### src/rtl/qoi_pkg.sv
// rtl/qoi_pkg.sv - shared QOI framer types, constants and header byte lookup
package qoi_pkg;

   typedef enum logic [1:0] {
      ST_IDLE    = 2'd0,
      ST_HEADER  = 2'd1,
      ST_BODY    = 2'd2,
      ST_TRAILER = 2'd3
   } state_t;

   typedef struct packed {
      logic [7:0] r;
      logic [7:0] g;
      logic [7:0] b;
      logic [7:0] a;
   } rgba_t;

   localparam logic [31:0] QOI_MAGIC       = 32'h716F6966;
   localparam int          HEADER_LEN      = 14;
   localparam int          TRAILER_LEN     = 8;
   localparam int          MAX_CHUNK_BYTES = 5;

   // Header byte idx of magic, width, height, channels=4, colorspace=0.
   function automatic logic [7:0] header_byte(input logic [3:0]  idx,
                                              input logic [31:0] width,
                                              input logic [31:0] height);
      logic [111:0] hdr;
      logic [111:0] shifted;
      hdr     = {QOI_MAGIC, width, height, 8'h04, 8'h00};
      shifted = hdr << {idx, 3'b000};
      return shifted[111:104];
   endfunction

endpackage

### src/rtl/qoi_stream_framer_if.sv
// rtl/qoi_stream_framer_if.sv - chunk input and byte output handshake bundle
interface qoi_stream_framer_if;
   logic [39:0] in_data;
   logic [2:0]  in_count;
   logic        in_last;
   logic [7:0]  out_byte;
   logic        out_valid;
   logic        out_ready;
   logic        out_last;

   modport master (
      output in_data, in_count, in_last, out_ready,
      input  out_byte, out_valid, out_last
   );

   modport slave (
      input  in_data, in_count, in_last, out_ready,
      output out_byte, out_valid, out_last
   );
endinterface

### src/rtl/byte_fifo_multiwrite.sv
// rtl/byte_fifo_multiwrite.sv - byte FIFO with up to 5-byte write, 1-byte read
module byte_fifo_multiwrite #(
   parameter int   DEPTH = 16,
   localparam int  AW    = $clog2(DEPTH)
) (
   input  logic          clk,
   input  logic          reset,
   input  logic          wr_en,
   input  logic [39:0]   wr_data,
   input  logic [2:0]    wr_count,
   input  logic          rd_en,
   output logic [7:0]    rd_data,
   output logic [AW:0]   occupancy
);

   logic [7:0]    r_mem [DEPTH];
   logic [AW-1:0] r_wr_ptr;
   logic [AW-1:0] r_rd_ptr;
   logic [AW:0]   r_occ;
   logic [AW:0]   w_inc;
   logic [AW:0]   w_dec;

   assign w_inc     = wr_en ? (AW+1)'(wr_count) : '0;
   assign w_dec     = {{AW{1'b0}}, rd_en};
   assign rd_data   = r_mem[r_rd_ptr];
   assign occupancy = r_occ;

   // Byte [4] of the group lands at the current write pointer, later bytes follow.
   always_ff @(posedge clk) begin
      if (wr_en) begin
         for (int i = 0; i < 5; i++) begin
            if (3'(i) < wr_count) begin
               r_mem[r_wr_ptr + AW'(i)] <= wr_data[8*(4-i) +: 8];
            end
         end
      end
   end

   always_ff @(posedge clk) begin
      if (reset) begin
         r_wr_ptr <= '0;
         r_rd_ptr <= '0;
         r_occ    <= '0;
      end else begin
         if (wr_en) begin
            r_wr_ptr <= r_wr_ptr + AW'(wr_count);
         end
         if (rd_en) begin
            r_rd_ptr <= r_rd_ptr + AW'(1);
         end
         r_occ <= r_occ + w_inc - w_dec;
      end
   end

endmodule

### src/rtl/qoi_stream_framer.sv
// rtl/qoi_stream_framer.sv - wraps qoi_core chunk groups into a QOI byte stream
module qoi_stream_framer
   import qoi_pkg::*;
#(
   parameter int WIDTH      = 40,
   parameter int HEIGHT     = 30,
   parameter int FIFO_DEPTH = 16
) (
   input  logic                 clk,
   input  logic                 reset,
   input  logic                 start,
   qoi_stream_framer_if.slave   bus,
   output logic                 busy,
   output logic                 overflow,
   output logic [12:0]          byte_total
);

   localparam int          AW      = $clog2(FIFO_DEPTH);
   localparam logic [AW:0] DEPTH_W = (AW+1)'(FIFO_DEPTH);

   state_t      r_state;
   logic [3:0]  r_idx;
   logic [7:0]  r_out_byte;
   logic        r_out_valid;
   logic        r_out_last;
   logic        r_busy;
   logic        r_overflow;
   logic        r_last_cap;
   logic [12:0] r_byte_total;

   logic        w_xfer;
   logic        w_load;
   logic [2:0]  w_cnt;
   logic        w_accept;
   logic        w_fit;
   logic        w_wr_en;
   logic        w_rd_en;
   logic [AW:0] w_occ;
   logic [AW:0] w_free;
   logic [7:0]  w_fifo_byte;
   logic [7:0]  w_hdr_byte;

   assign w_xfer   = r_out_valid & bus.out_ready;
   assign w_load   = ~r_out_valid | bus.out_ready;
   assign w_cnt    = (bus.in_count > 3'(MAX_CHUNK_BYTES)) ? 3'd0 : bus.in_count;
   assign w_accept = ((r_state == ST_HEADER) || (r_state == ST_BODY)) && !r_last_cap;
   // Admission sees only start-of-cycle occupancy; a same-cycle read earns no credit.
   assign w_free   = DEPTH_W - w_occ;
   assign w_fit    = (AW+1)'(w_cnt) <= w_free;
   assign w_wr_en  = w_accept && w_fit && (w_cnt != 3'd0);
   assign w_rd_en  = (r_state == ST_BODY) && w_load && (w_occ != '0);
   assign w_hdr_byte = header_byte(r_idx, 32'(WIDTH), 32'(HEIGHT));

   assign bus.out_byte  = r_out_byte;
   assign bus.out_valid = r_out_valid;
   assign bus.out_last  = r_out_last;
   assign busy          = r_busy;
   assign overflow      = r_overflow;
   assign byte_total    = r_byte_total;

   byte_fifo_multiwrite #(
      .DEPTH (FIFO_DEPTH)
   ) u_fifo (
      .clk       (clk),
      .reset     (reset),
      .wr_en     (w_wr_en),
      .wr_data   (bus.in_data),
      .wr_count  (w_cnt),
      .rd_en     (w_rd_en),
      .rd_data   (w_fifo_byte),
      .occupancy (w_occ)
   );

   always_ff @(posedge clk) begin
      if (reset) begin
         r_state      <= ST_IDLE;
         r_idx        <= '0;
         r_out_byte   <= '0;
         r_out_valid  <= 1'b0;
         r_out_last   <= 1'b0;
         r_busy       <= 1'b0;
         r_overflow   <= 1'b0;
         r_last_cap   <= 1'b0;
         r_byte_total <= '0;
      end else begin
         if (w_xfer && (r_byte_total != 13'h1FFF)) begin
            r_byte_total <= r_byte_total + 13'd1;
         end
         if (w_accept) begin
            if (!w_fit) begin
               r_overflow <= 1'b1;
            end
            if (bus.in_last) begin
               r_last_cap <= 1'b1;
            end
         end

         case (r_state)
            ST_IDLE: begin
               if (start) begin
                  r_state      <= ST_HEADER;
                  r_busy       <= 1'b1;
                  r_out_valid  <= 1'b1;
                  r_out_byte   <= QOI_MAGIC[31:24];
                  r_out_last   <= 1'b0;
                  r_idx        <= 4'd1;
                  r_byte_total <= '0;
                  r_overflow   <= 1'b0;
                  r_last_cap   <= 1'b0;
               end
            end
            ST_HEADER: begin
               if (w_xfer) begin
                  if (r_idx == 4'(HEADER_LEN)) begin
                     r_out_valid <= 1'b0;
                     r_state     <= ST_BODY;
                  end else begin
                     r_out_byte <= w_hdr_byte;
                     r_idx      <= r_idx + 4'd1;
                  end
               end
            end
            ST_BODY: begin
               // Drain buffered chunk bytes first; the trailer starts only once empty.
               if (w_load) begin
                  if (w_occ != '0) begin
                     r_out_byte  <= w_fifo_byte;
                     r_out_valid <= 1'b1;
                  end else if (r_last_cap) begin
                     r_state     <= ST_TRAILER;
                     r_out_byte  <= 8'h00;
                     r_out_valid <= 1'b1;
                     r_idx       <= 4'd1;
                  end else begin
                     r_out_valid <= 1'b0;
                  end
               end
            end
            ST_TRAILER: begin
               if (w_xfer) begin
                  if (r_idx == 4'(TRAILER_LEN)) begin
                     r_out_valid <= 1'b0;
                     r_out_last  <= 1'b0;
                     r_busy      <= 1'b0;
                     r_state     <= ST_IDLE;
                  end else begin
                     r_out_byte <= (r_idx == 4'(TRAILER_LEN - 1)) ? 8'h01 : 8'h00;
                     r_out_last <= (r_idx == 4'(TRAILER_LEN - 1));
                     r_idx      <= r_idx + 4'd1;
                  end
               end
            end
            default: r_state <= ST_IDLE;
         endcase
      end
   end

endmodule

### src/flat_wrapper.sv
// flat-port wrapper written by rule: the top's interface ports become plain ports
module qoi_stream_framer_flat import qoi_pkg::*;
#(
   parameter int WIDTH      = 40,
   parameter int HEIGHT     = 30,
   parameter int FIFO_DEPTH = 16
)
  (clk, reset, start, busy, overflow, byte_total, bus_in_data, bus_in_count, bus_in_last, bus_out_ready, bus_out_byte, bus_out_valid, bus_out_last);
  qoi_stream_framer_if bus_i ();
  input  logic clk;
  input  logic reset;
  input  logic start;
  output logic busy;
  output logic overflow;
  output logic [12:0] byte_total;
  input wire logic [$bits(bus_i.in_data)-1:0] bus_in_data;
  input wire logic [$bits(bus_i.in_count)-1:0] bus_in_count;
  input wire logic [$bits(bus_i.in_last)-1:0] bus_in_last;
  input wire logic [$bits(bus_i.out_ready)-1:0] bus_out_ready;
  output wire logic [$bits(bus_i.out_byte)-1:0] bus_out_byte;
  output wire logic [$bits(bus_i.out_valid)-1:0] bus_out_valid;
  output wire logic [$bits(bus_i.out_last)-1:0] bus_out_last;
  assign bus_i.in_data = bus_in_data;
  assign bus_i.in_count = bus_in_count;
  assign bus_i.in_last = bus_in_last;
  assign bus_i.out_ready = bus_out_ready;
  assign bus_out_byte = bus_i.out_byte;
  assign bus_out_valid = bus_i.out_valid;
  assign bus_out_last = bus_i.out_last;
  qoi_stream_framer #(.WIDTH(WIDTH), .HEIGHT(HEIGHT), .FIFO_DEPTH(FIFO_DEPTH)) u_core (.clk(clk), .reset(reset), .start(start), .bus(bus_i), .busy(busy), .overflow(overflow), .byte_total(byte_total));
endmodule
### config.mk
export PLATFORM = ihp-sg13g2
export DESIGN_NAME = qoi_stream_framer_flat
export DESIGN_NICKNAME = d
export VERILOG_FILES = /design/src/rtl/qoi_pkg.sv /design/src/rtl/qoi_stream_framer_if.sv /design/src/rtl/byte_fifo_multiwrite.sv /design/src/rtl/qoi_stream_framer.sv /design/src/flat_wrapper.sv
export SDC_FILE = /design/constraint.sdc
export NUM_CORES = 1
export LEC_CHECK = 0
export BUFFER_PORTS_ARGS = -buffer_cell sg13g2_buf_2
export CELL_PAD_IN_SITES_DETAIL_PLACEMENT = 1
export CELL_PAD_IN_SITES_GLOBAL_PLACEMENT = 1
export CORE_AREA = 30 30 339 342
export CTS_CLUSTER_DIAMETER = 150
export CTS_CLUSTER_SIZE = 8
export DETAILED_ROUTE_END_ITERATION = 6
export DIE_AREA = 0 0 369 372
export PLACE_DENSITY = 0.64
export SKIP_LAST_GASP = 1
export SLEW_MARGIN = 20
export SYNTH_ARGS = -nofsm -noshare
export SYNTH_HDL_FRONTEND = slang
export SYNTH_HIERARCHICAL = 1
export SYNTH_SLANG_ARGS = --single-unit
export TNS_END_PERCENT = 50
### constraint.sdc
create_clock -name clk -period 5.4 [get_ports clk]
set_input_delay 0.54 -clock clk [delete_from_list [all_inputs] [get_ports clk]]
set_output_delay 0.54 -clock clk [all_outputs]
set_load 0.05 [all_outputs]
# Yosys cells after proc, flatten, opt, wreduce, memory -nomap -nowiden

Memories as Yosys holds them, arrays and structs flattened. A register that Yosys moved wholly into a read port is not among the register bits.
Cells that the tools add are included.

Register bits: 45
Latch bits: 0
Bits in writable memories: 128
Bits in read-only memories: 0
Output and inout bits: 25
Logic and storage cells: 143
Memories kept: 1

$add $sub $neg: 11
Multipliers: 0
Div/mod/pow operators: 0
Magnitude comparators: 7
Eq/ne operators: 18
Shift operators: 1
Multiplexer cells: 72
Bitwise logic cells: 3
Reduce and logical (&&, ||, !) cells: 18

Memory list:

| memory              | depth | width | rd ports | clocked after Yosys merged registers in | wr ports | RTL line                   | text |
|---|---|---|---|---|---|---|---|
| u_core.u_fifo.r_mem | 16    | 8     | 1        | 1                                       | 5        | byte_fifo_multiwrite.sv:16 | `logic [7:0] r_mem [DEPTH];` |

Operator list:

| kind                                                   | count |
|---|---|
| left shift 111 x 7 -> 112 bit (first input constant)   | 1 |
| 2-to-1 mux 8 bit                                       | 8 |
| 2-to-1 mux 4 bit                                       | 10 |
| 2-to-1 mux 13 bit                                      | 3 |
| 2-to-1 mux 1 bit                                       | 35 |
| case mux 8 bit (4 select lines)                        | 1 |
| 2-to-1 mux 2 bit                                       | 8 |
| case mux 4 bit (4 select lines)                        | 1 |
| AND reduction 8 bit                                    | 2 |
| adder 13 x 1 -> 13 bit (second input constant)         | 1 |
| inequality test 13 bit (second input constant)         | 1 |
| adder 4 x 1 -> 4 bit (second input constant)           | 3 |
| inequality test 2 x 1 -> 1 bit (second input constant) | 5 |
| inequality test 2 bit (second input constant)          | 5 |
| adder 4 x 2 -> 4 bit (second input constant)           | 2 |
| == test 4 bit (second input constant)                  | 2 |
| case mux 2 bit (4 select lines)                        | 1 |
| AND reduction 7 bit                                    | 1 |
| logical AND 1 bit                                      | 6 |
| < comparator 1 x 3 -> 1 bit (first input constant)     | 2 |
| < comparator 2 x 3 -> 1 bit (first input constant)     | 2 |
| 2-to-1 mux 3 bit                                       | 2 |
| AND reduction 6 bit                                    | 1 |
| adder 5 bit                                            | 1 |
| 24 further kinds                                       | 26 |

# Longest topological paths before layout

Gate-level depths: netlist (run 1).

Depth after elaboration: 8
Mapped depth: 17

# By module

Netlist (run 1), hierarchy kept.

Modules (own cells, without submodules):

| module               | times used | cells each | area each (um2) | sequential area each (um2) |
|---|---|---|---|---|
| byte_fifo_multiwrite | 1          | 1697       | 24425.8         | 7103.4 |
| qoi_stream_framer    | 1          | 267        | 3864.5          | 1567.6 |

# Least setup slack after synthesis (run 1)

OpenSTA, ideal clock, no wires.

Path kind: in2reg
Start point: input bus_in_count[1]
End point: memory u_core.u_fifo.r_mem[14][6]
Data arrival time: 2.218 ns
Required time: 5.277 ns
Setup slack: 3.059 ns
Stages: 15
Cell sequence: buf_1 -> nand3b_1 -> a21oi_1 -> or3_1 -> a221oi_1 -> buf_8 -> o21ai_1 -> buf_2 -> buf_8 -> nor3_1 -> buf_4 -> mux2_1 -> o21ai_1 -> a221oi_1 -> mux2_2

RTL lines:

| what            | RTL line                   | text |
|---|---|---|
| start, declared | flat_wrapper.sv:17         | `input wire logic [$bits(bus_i.in_count)-1:0] bus_in_count;` |
| end, declared   | byte_fifo_multiwrite.sv:16 |  |

==> flow_summary.ini, run 1 <==
[synth]
synth_seq_area_share_pct = 30.65
synth.distinct_cells = 45
post-synth-top-count-cell = o21ai_1
synth_top_area_share_pct = 30.65
synthCells = 1964
avgSynthCellArea_um2 = 14.41
synth.area.top_cells = dfrbpq_1 31%, o21ai_1 6.0%, a221oi_1 5.5%, mux4_1 5.4%, mux2_1 5.3%
yosysWarnings = 5
ys_ff_latch = 177
synthTopCellsByCount = 186 x o21ai_1, 177 x dfrbpq_1, 172 x nand2_1, 156 x nor2_1, 124 x buf_1
synth_flop_cell = dfrbpq_1
synth_area_um2 = 28290
synth_top_area_cell = dfrbpq_1

[pwr]
p_int_w = 0.003627
p_comb_share_pct = 14.8
switching_share_pct = 23.05
powerDensity_nw_per_um2 = 154.2
p_clk_share_pct = 39.7
switchingPower_w = 0.001088
leakagePower_nw = 4004
seqPwrFrac_pct = 45.5
peakVddDrop_uv = 4168

[outcome]
violations = max-fanout violations
outcome = complete, but fails checks

[critical_path]
reg2reg_setup_slack_ns = 2.08
rr_endpoint = u_core/u_fifo/r_mem[6][2]$_DFFE_PP_
slowest_delay_ns = 0.48
end_kind = register
cpLargestDelayFamily = compound AO/OA/AOI/OAI gates
crit_chain = buf_2, buf_1, nor2b_1, o21ai_1, a221oi_1, a221oi_1, o21ai_1, buf_1, buf_1, nor3_1, a21o_1, or4_1, buf_1, mux2_1
cp_data_required_time_ns = 5.59
slowest_stage = nor3_1
critical_path_class = input port to register
reg2reg_from = u_core/r_state[1]$_SDFFE_PP0P_
critPathMaxFanout = 8
path_buf_inv = 5
crit_path_frequent_cell = buf_1
startpoint_type = input port
reg2reg_depth = 13
worstPathArrival_ns = 3.67

[final_layout]
drive_gt1_share_pct = 8.142
syn2layout_area_growth_pct = 8.151
final_nets = 2209
fillers = 7036
ff_latch_area_um2 = 8671
multi_input_area_um2 = 15980
design_area_um2 = 30600
antennaDiodeCount = 0
fin_util_pct = 31.99

[global_route]
overflow = 0
grtUsageTotal_pct = 9.323
grt_pass1_vias = 16080
grt_pass1_wl_mm = 140.0
grt_start_max_net_pins = 17
antenna_found_initial = 0

[sta]
worstMarginPinSlew_ns = 1.313
grt_setup_unrepaired = no
setup_viol = 0
hold_viol = 0
drv_fanout = 1
max_freq_ghz = 0.2873
tns_ns = 0
slew_violations = 0
skew_ns = 0.01590
fin_crit_sh_pct = 64.46
slew_headroom_pct = 47.65
period_needed_ns = 3.481

[clock_network]
numCtsBuffers = 49
clkLatencyLatePin_ns = 0.32
ctsResizeCount = 0
cts_root_buf = buf_16
ctsHoldBuffers = 0
clk_path_buf_depth = 3
cts_tree = done
path_clk_slew_ns = 0.02
cts.sinks = 177
post-cts-setup-buffers = 0
cts_htree_levels = 5

[detailed_routing]
drt-vias-per-instance = 7.594
ant_nets = 0
wl_per_cell_um = 46.50
num_vias = 16510
drt_pass1_iterations = 5
detail_route.iter0.violations = 1617
drcViolationCount = 0
drt_wl_total_mm = 101.1

[floorplanning]
rows = 82
taps = 0
chipHeight_um = 372
dieArea_um2 = 137300
core_area_um2 = 95670
initial_core_util_pct = 29.58
ioPinCount = 73
die_x_um = 369

[placed_design]
hpwl_mm = 80.26
numPortBuffers = 72
place_area_um2 = 28300
place.gp.congestion = 0.6266

[worst_hold_path]
min_to = u_core/bus.out_byte[4]$_SDFFE_PP0P_
hp-class = register to register
hold-path-cell-count = 2
min-delay-start = u_core/bus.out_byte[4]$_SDFFE_PP0P_

[job]
maxCapViolations = 0
power groups by stage:
stage | combinational (W) | clock [W] | sequential [W]
detailed placement | 0.000680 | 0 | 0.00216
finish | 0.000698 | 0.00187 | 0.00215
global placement | 0.000670 | 0 | 0.00216
CTS | 0.000683 | 0.00189 | 0.00215
floorplan | 0.000442 | 0 | 0.00213
global route | 0.000744 | 0.00196 | 0.00217
flip-flops by register name, summed over array words and instances, names as in the netlist, named ones only:
name,count
u_core/u_fifo/occupancy,5
u_core/u_fifo/r_rd_ptr,4
u_core/u_fifo/r_wr_ptr,4
u_core/byte_total,13
u_core/overflow,1
u_core/r_idx,4
u_core/bus.out_valid,1
u_core/bus.out_byte,8
u_core/bus.out_last,1
u_core/r_state,2
u_core/r_last_cap,1
u_core/u_fifo/r_mem,128
u_core/busy,1
through the flow:
| step | setup slack [ns] | instances | total power [W] | hold WS [ns] |
|---|---|---|---|---|
| 3_3_place_gp | 1.838 | 2110 | 0.002830 | 0.2759 |
| 2_1_floorplan | 3.059 | 2139 | 0.002574 | 0.2619 |
| 6_report | 1.919 | 2174 | 0.004719 | 0.2894 |
| 5_1_grt | 1.816 | 2174 | 0.004869 | 0.3022 |
| 3_5_place_dp | 1.715 | 2110 | 0.002843 | 0.2816 |
| 4_1_cts | 2.071 | 2174 | 0.004719 | 0.2888 |
cell type report:
class,count,area share (%)
multi-input cells,1432,52.21
flip-flops and latches,177,28.34
clock buffers,49,7.264
repair buffers,257,6.522
tie cells,177,4.198
inverters,67,1.204
clock inverters,15,0.2668
worst min-delay path: stages, from the launching register on:
cell      delay (ns)
dfrbpq_1        0.17
a21oi_1         0.05
nor3_1          0.03
kinds of logic after synthesis:
kind of cell,synth area share (%)
compound gates,21.83
xor+xnor,1.283
buf+inv,12.84
flops,30.65
mux,10.92
other cells,0.05131
simple gates,22.43
worst max-delay path by stage:
stage / startpoint / slack [ns] / depth (start not counted) / to
after floorplan: bus_in_count[1] / 3.06 / 15 / u_core/u_fifo/r_mem[14][6]$_DFFE_PP_
after global placement: bus_in_count[2] / 1.84 / 14 / u_core/u_fifo/r_mem[6][3]$_DFFE_PP_
after detailed placement: bus_in_count[2] / 1.72 / 14 / u_core/u_fifo/r_mem[6][3]$_DFFE_PP_
after CTS: bus_in_count[2] / 2.07 / 14 / u_core/u_fifo/r_mem[6][2]$_DFFE_PP_
after global routing: bus_in_count[2] / 1.82 / 16 / u_core/u_fifo/r_mem[5][4]$_DFFE_PP_
final: bus_in_count[2] / 1.92 / 14 / u_core/u_fifo/r_mem[6][2]$_DFFE_PP_
layer usage:
metal	track usage, %	vias up	wire [um]
Metal3	15.02	987	45030
Metal5	0.07135	-	864
Metal2	21.47	8030	45580
Metal4	1.515	81	9614
Metal1	-	7412	-
placed cells by master (no fill, tap or decap), drive strengths merged:
cell,count
mux4,40
nand2,178
nor4,31
buf,306
nand4,38
mux2,86
or3,2
inv,82
or4,7
or2,34
nand3,58
and4,6
a22oi,91
a21oi,126
and2,32
xnor2,13
dfrbpq,177
nor2,165
a221oi,108
and3,6
tiehi,177
xor2,12
nand3b,7
o21ai,186
nand2b,51
a21o,59
nor3,66
nor2b,30
(Power assumes the default switching activity.)
==> inputs of run 2 (changes only) <==
==> constraint.sdc (replaced) <==
create_clock -name clk -period 3.5 [get_ports clk]
set_input_delay 0.35 -clock clk [delete_from_list [all_inputs] [get_ports clk]]
set_output_delay 0.35 -clock clk [all_outputs]
set_load 0.05 [all_outputs]
==> flow_summary.ini, run 2 (synthesis gave the netlist of run 1 again) <==
[detailed_routing]
num_vias = 16710
drt-vias-per-instance = 7.577
ant_nets = 0
metal2_length_mm = 44.29
detail_route.iter0.violations = 1584
drcViolationCount = 0
drt_pass1_iterations = 5
wl_per_cell_um = 46.57
drt_wl_total_mm = 102.7
highest_layer = Metal5
wl_metal4_mm = 11.53
wl_metal3_mm = 45.68

[sta]
tns_ns = 0
slew_headroom_pct = 68.64
worstMarginPinSlew_ns = 0.7863
grt_setup_unrepaired = no
fin_crit_sh_pct = 86.07
slew_violations = 0
max_freq_ghz = 0.3319
skew_ns = 0.02321
fin_ws_ns = 0.4874
period_needed_ns = 3.013
drv_fanout = 1
setup_viol = 0
hold_viol = 0

[final_layout]
fillers = 7045
final_cell_mix = 209 x buf_1, 186 x o21ai_1, 177 x dfrbpq_1, 177 x tiehi, 172 x nand2_1
largest_reg_flops = 128
antennaDiodeCount = 0
final_common_cell = buf_1
design_area_um2 = 30840
syn2layout_area_growth_pct = 8.990
regMostFlops = u_core/u_fifo/r_mem
drive_gt1_share_pct = 8.345
fin_util_pct = 32.23
final_nets = 2240

[placed_design]
hpwl_mm = 80.71
post-place-ws_ns = 0.3010
place.gp.congestion = 0.6275
place_area_um2 = 28530
numPortBuffers = 72

[pwr]
peakVddDrop_uv = 6433
leakagePower_nw = 3993
p_total_w = 0.007278
powerDensity_nw_per_um2 = 236.0

[clock_network]
clkLatencyLatePin_ns = 0.32
post-cts-setup-buffers = 0
cts.sinks = 177
path_clk_slew_ns = 0.02
cts_htree_levels = 5
cts_tree = done
clk_path_buf_depth = 3
numCtsBuffers = 49
ctsHoldBuffers = 0
cts_root_buf = buf_16
ctsResizeCount = 0

[floorplanning]
rows = 82
dieArea_um2 = 137300
core_area_um2 = 95670
chipHeight_um = 372
initial_core_util_pct = 29.58
ioPinCount = 73
taps = 0
die_x_um = 369

[critical_path]
crit_path_frequent_cell = buf_1
end_kind = register
critical_path_class = register to register
startpoint_type = register
slowest_stage = a221oi_1
critPathMaxFanout = 8
cpLargestDelayFamily = simple AND/OR/NAND/NOR gates
slowest_delay_ns = 0.36
crit_chain = buf_1, nor4_2, nor2_1, a221oi_1, a221oi_1, buf_1, nand2b_1, buf_1, nor2_1, nand2_1, buf_1, and4_1, buf_1, nor3_1, nand2b_1
cp_data_required_time_ns = 3.68
path_buf_inv = 5
worstPathArrival_ns = 3.19

[global_route]
grtUsageTotal_pct = 9.523
grt_pass1_vias = 16110
grt_start_max_net_pins = 17
antenna_found_initial = 0
grt_pass1_wl_mm = 142.5
overflow = 0

[outcome]
outcome = complete, but fails checks
violations = max-fanout violations

[job]
maxCapViolations = 0

[worst_hold_path]
hp-class = input port to register
run 2: worst reg2reg max path, stage by stage, from the launching register on:
cell and delay [ns]:
dfrbpq_1 0.21, buf_1 0.19, nor4_2 0.11, nor2_1 0.07, a221oi_1 0.06, a221oi_1 0.36, buf_1 0.22, nand2b_1 0.25
buf_1 0.18, nor2_1 0.33, nand2_1 0.13, buf_1 0.15, and4_1 0.12, buf_1 0.14, nor3_1 0.23, nand2b_1 0.12
run 2: final timing paths:
| path | slack [ns] | cells after the start | start | endpoint |
|---|---|---|---|---|
| max | 0.49 | 15 | u_core/u_fifo/occupancy[2]$_SDFF_PP0_ | u_core/u_fifo/r_mem[5][2]$_DFFE_PP_ |
| min | 0.24 | 2 | reset | u_core/r_state[0]$_SDFFE_PP0P_ |
| max reg2reg | 0.49 | 15 | u_core/u_fifo/occupancy[2]$_SDFF_PP0_ | u_core/u_fifo/r_mem[5][2]$_DFFE_PP_ |
| min reg2reg | 0.28 | 2 | u_core/bus.out_byte[4]$_SDFFE_PP0P_ | u_core/bus.out_byte[4]$_SDFFE_PP0P_ |
run 2: where the power goes:
part,total [W],switching (W),internal [W]
Combinational,0.00107,0.000687,0.000386
Sequential,0.00332,0.000148,0.00317
Clock,0.00289,0.000840,0.00204
run 2: final cells by class:
class	count	area (um2)	area share, %
timing repair buffer	288	2234	7.243
multi-input combinational	1432	15980	51.81
clock inverter	15	81.65	0.2648
inverter	67	368.3	1.194
sequential	177	8671	28.12
clock buffer	49	2223	7.208
tie	177	1285	4.166
run 2: layer usage:
layer	vias up	global-route usage [%]
Metal1	7490	-
Metal2	8019	21.40
Metal3	1124	15.37
Metal4	74	1.864
Metal5	-	0.2239
run 2: through the flow:
step | cells | hold slack (ns)
finish | 2205 | 0.2396
global route | 2205 | 0.1647
CTS | 2205 | 0.1603
detailed placement | 2141 | 0.2853
global placement | 2141 | 0.2797
floorplan | 2139 | 0.2619
==> inputs of run 3 (changes only) <==
--- a/config.mk
+++ b/config.mk
@@ -8,12 +8,12 @@
 export BUFFER_PORTS_ARGS = -buffer_cell sg13g2_buf_2
 export CELL_PAD_IN_SITES_DETAIL_PLACEMENT = 1
 export CELL_PAD_IN_SITES_GLOBAL_PLACEMENT = 1
-export CORE_AREA = 30 30 339 342
+export CORE_AREA = 30 30 267 270
 export CTS_CLUSTER_DIAMETER = 150
 export CTS_CLUSTER_SIZE = 8
 export DETAILED_ROUTE_END_ITERATION = 6
-export DIE_AREA = 0 0 369 372
-export PLACE_DENSITY = 0.64
+export DIE_AREA = 0 0 297 300
+export PLACE_DENSITY = 0.94
 export SKIP_LAST_GASP = 1
 export SLEW_MARGIN = 20
 export SYNTH_ARGS = -nofsm -noshare
==> flow_summary.ini, run 3 (synthesis gave the netlist of run 1 again) <==
[final_layout]
final_cell_mix = 202 x buf_1, 186 x o21ai_1, 177 x dfrbpq_1, 177 x tiehi, 172 x nand2_1
antennaDiodeCount = 0
drive_gt1_share_pct = 8.288
syn2layout_area_growth_pct = 6.208
fin_util_pct = 53.32
final_nets = 2231
largest_reg_flops = 128
regMostFlops = u_core/u_fifo/r_mem
fillers = 4081
final_common_cell = buf_1

[worst_hold_path]
hp-class = input port to register
min-delay-start = bus_in_last
min_to = u_core/r_last_cap$_SDFF_PP0_
hold-path-cell-count = 3

[outcome]
violations = max-fanout violations
outcome = complete, but fails checks

[clock_network]
ctsHoldBuffers = 0
clk_path_buf_depth = 3
path_clk_slew_ns = 0.03
numCtsBuffers = 49
cts_htree_levels = 5
ctsResizeCount = 0
cts_tree = done
cts_root_buf = buf_8
cts.sinks = 177
clkLatencyLatePin_ns = 0.40
post-cts-setup-buffers = 0

[critical_path]
cp_data_required_time_ns = 3.77
slowest_stage = nor4_1
reg2reg_setup_slack_ns = 0.16
crit_chain = or2_1, o21ai_1, a221oi_1, a221oi_1, buf_1, nand2b_1, nor4_1, nor4_2, buf_1, a221oi_1, a21o_1
worstPathArrival_ns = 3.61
cpLargestDelayFamily = simple AND/OR/NAND/NOR gates
reg2reg_depth = 11
rr_endpoint = u_core/u_fifo/r_mem[3][7]$_DFFE_PP_
reg2reg_from = u_core/u_fifo/occupancy[1]$_SDFF_PP0_
end_kind = register
critPathMaxFanout = 8
critical_path_class = register to register
slowest_delay_ns = 0.53
crit_path_frequent_cell = a221oi_1
path_buf_inv = 2
startpoint_type = register
cp.depth = 11

[placed_design]
numPortBuffers = 72
place.gp.congestion = 0.7981
hpwl_mm = 75.99

[floorplanning]
ioPinCount = 73
dieArea_um2 = 89100
initial_core_util_pct = 50.21
rows = 63
die_x_um = 297
taps = 0
core_area_um2 = 56350
chipHeight_um = 300

[sta]
slew_violations = 0
fin_crit_sh_pct = 95.32
worstMarginPinSlew_ns = 0.7215
max_freq_ghz = 0.2997
period_needed_ns = 3.336
slew_headroom_pct = 71.23
setup_viol = 0
hold_viol = 0
tns_ns = 0
drv_fanout = 1
grt_setup_unrepaired = no
skew_ns = 0.01369

[detailed_routing]
drcViolationCount = 0
wl_per_cell_um = 45.16
ant_nets = 0
num_vias = 18020
wl_metal3_mm = 39.69
metal2_length_mm = 40.26
drt_pass1_iterations = 5
wl_metal4_mm = 16.37
drt-vias-per-instance = 8.204
drt_wl_total_mm = 99.17
detail_route.iter0.violations = 2404

[global_route]
grt_pass1_vias = 16830
busiest_layer = Metal2
grtUsageTotal_pct = 14.12
grt_util_metal4_pct = 3.853
grt_util_metal2_pct = 32.90
grt_pass1_wl_mm = 140.6
overflow = 0
grt_start_max_net_pins = 17
grt_util_metal3_pct = 20.61
antenna_found_initial = 0

[pwr]
peakVddDrop_uv = 5989
p_total_w = 0.006483
powerDensity_nw_per_um2 = 215.7
leakagePower_nw = 1528

[job]
maxCapViolations = 0
==> run 3: changes by cell type in the layout (fill, tap and decap cells not counted), sizes merged <==
| cell | delta |
|---|---|
| buf | -9 |
==> run 3: through the flow <==
step	hold WS (ns)	area, um2	setup WS (ns)	std cells
4_1_cts	0.1404	30050	0.3851	2196
3_3_place_gp	0.2706	28460	0.4187	2132
6_report	0.1739	30050	0.1638	2196
2_1_floorplan	0.2619	29560	1.349	2139
5_1_grt	0.1454	30050	0.09436	2196
3_5_place_dp	0.2825	28460	0.2195	2132
==> run 3: worst max path at each step <==
| stage | startpoint | to | slack, ns |
|---|---|---|---|
| after floorplan | bus_in_count[1] | u_core/u_fifo/r_mem[14][6]$_DFFE_PP_ | 1.35 |
| after global placement | bus_in_count[1] | u_core/u_fifo/r_mem[1][5]$_DFFE_PP_ | 0.42 |
| after detailed placement | bus_in_count[1] | u_core/u_fifo/r_mem[3][7]$_DFFE_PP_ | 0.22 |
| after CTS | u_core/r_state[1]$_SDFFE_PP0P_ | u_core/u_fifo/r_mem[3][7]$_DFFE_PP_ | 0.39 |
| after global routing | u_core/r_state[1]$_SDFFE_PP0P_ | u_core/u_fifo/r_mem[3][7]$_DFFE_PP_ | 0.09 |
| final | u_core/u_fifo/occupancy[1]$_SDFF_PP0_ | u_core/u_fifo/r_mem[3][7]$_DFFE_PP_ | 0.16 |
==> run 3: routing by layer <==
layer,vias up,share of wire [%]
Metal1,7461,-
Metal2,8446,41
Metal3,1859,40
Metal4,251,17
Metal5,-,2.9
==> run 3: tightest hold or removal path, cell delays in order <==
cell,delay (ns)
buf_2,0.06
a21oi_1,0.07
nor2_1,0.04
==> run 3: cell type report <==
type	instances	area [um2]	share of cell area [%]
clock buffers	49	1504	5.005
clock inverters	15	81.65	0.2717
inverters	67	368.3	1.226
multi-input cells	1432	15980	53.16
flip-flops and latches	177	8671	28.86
tie cells	177	1285	4.275
repair buffers	279	2165	7.203
==> run 3: power breakdown <==
part	switching (W)	internal (W)
Sequential	0.000152	0.00317
Clock	0.000749	0.00137
Combinational	0.000657	0.000385
Total	0.00156	0.00492
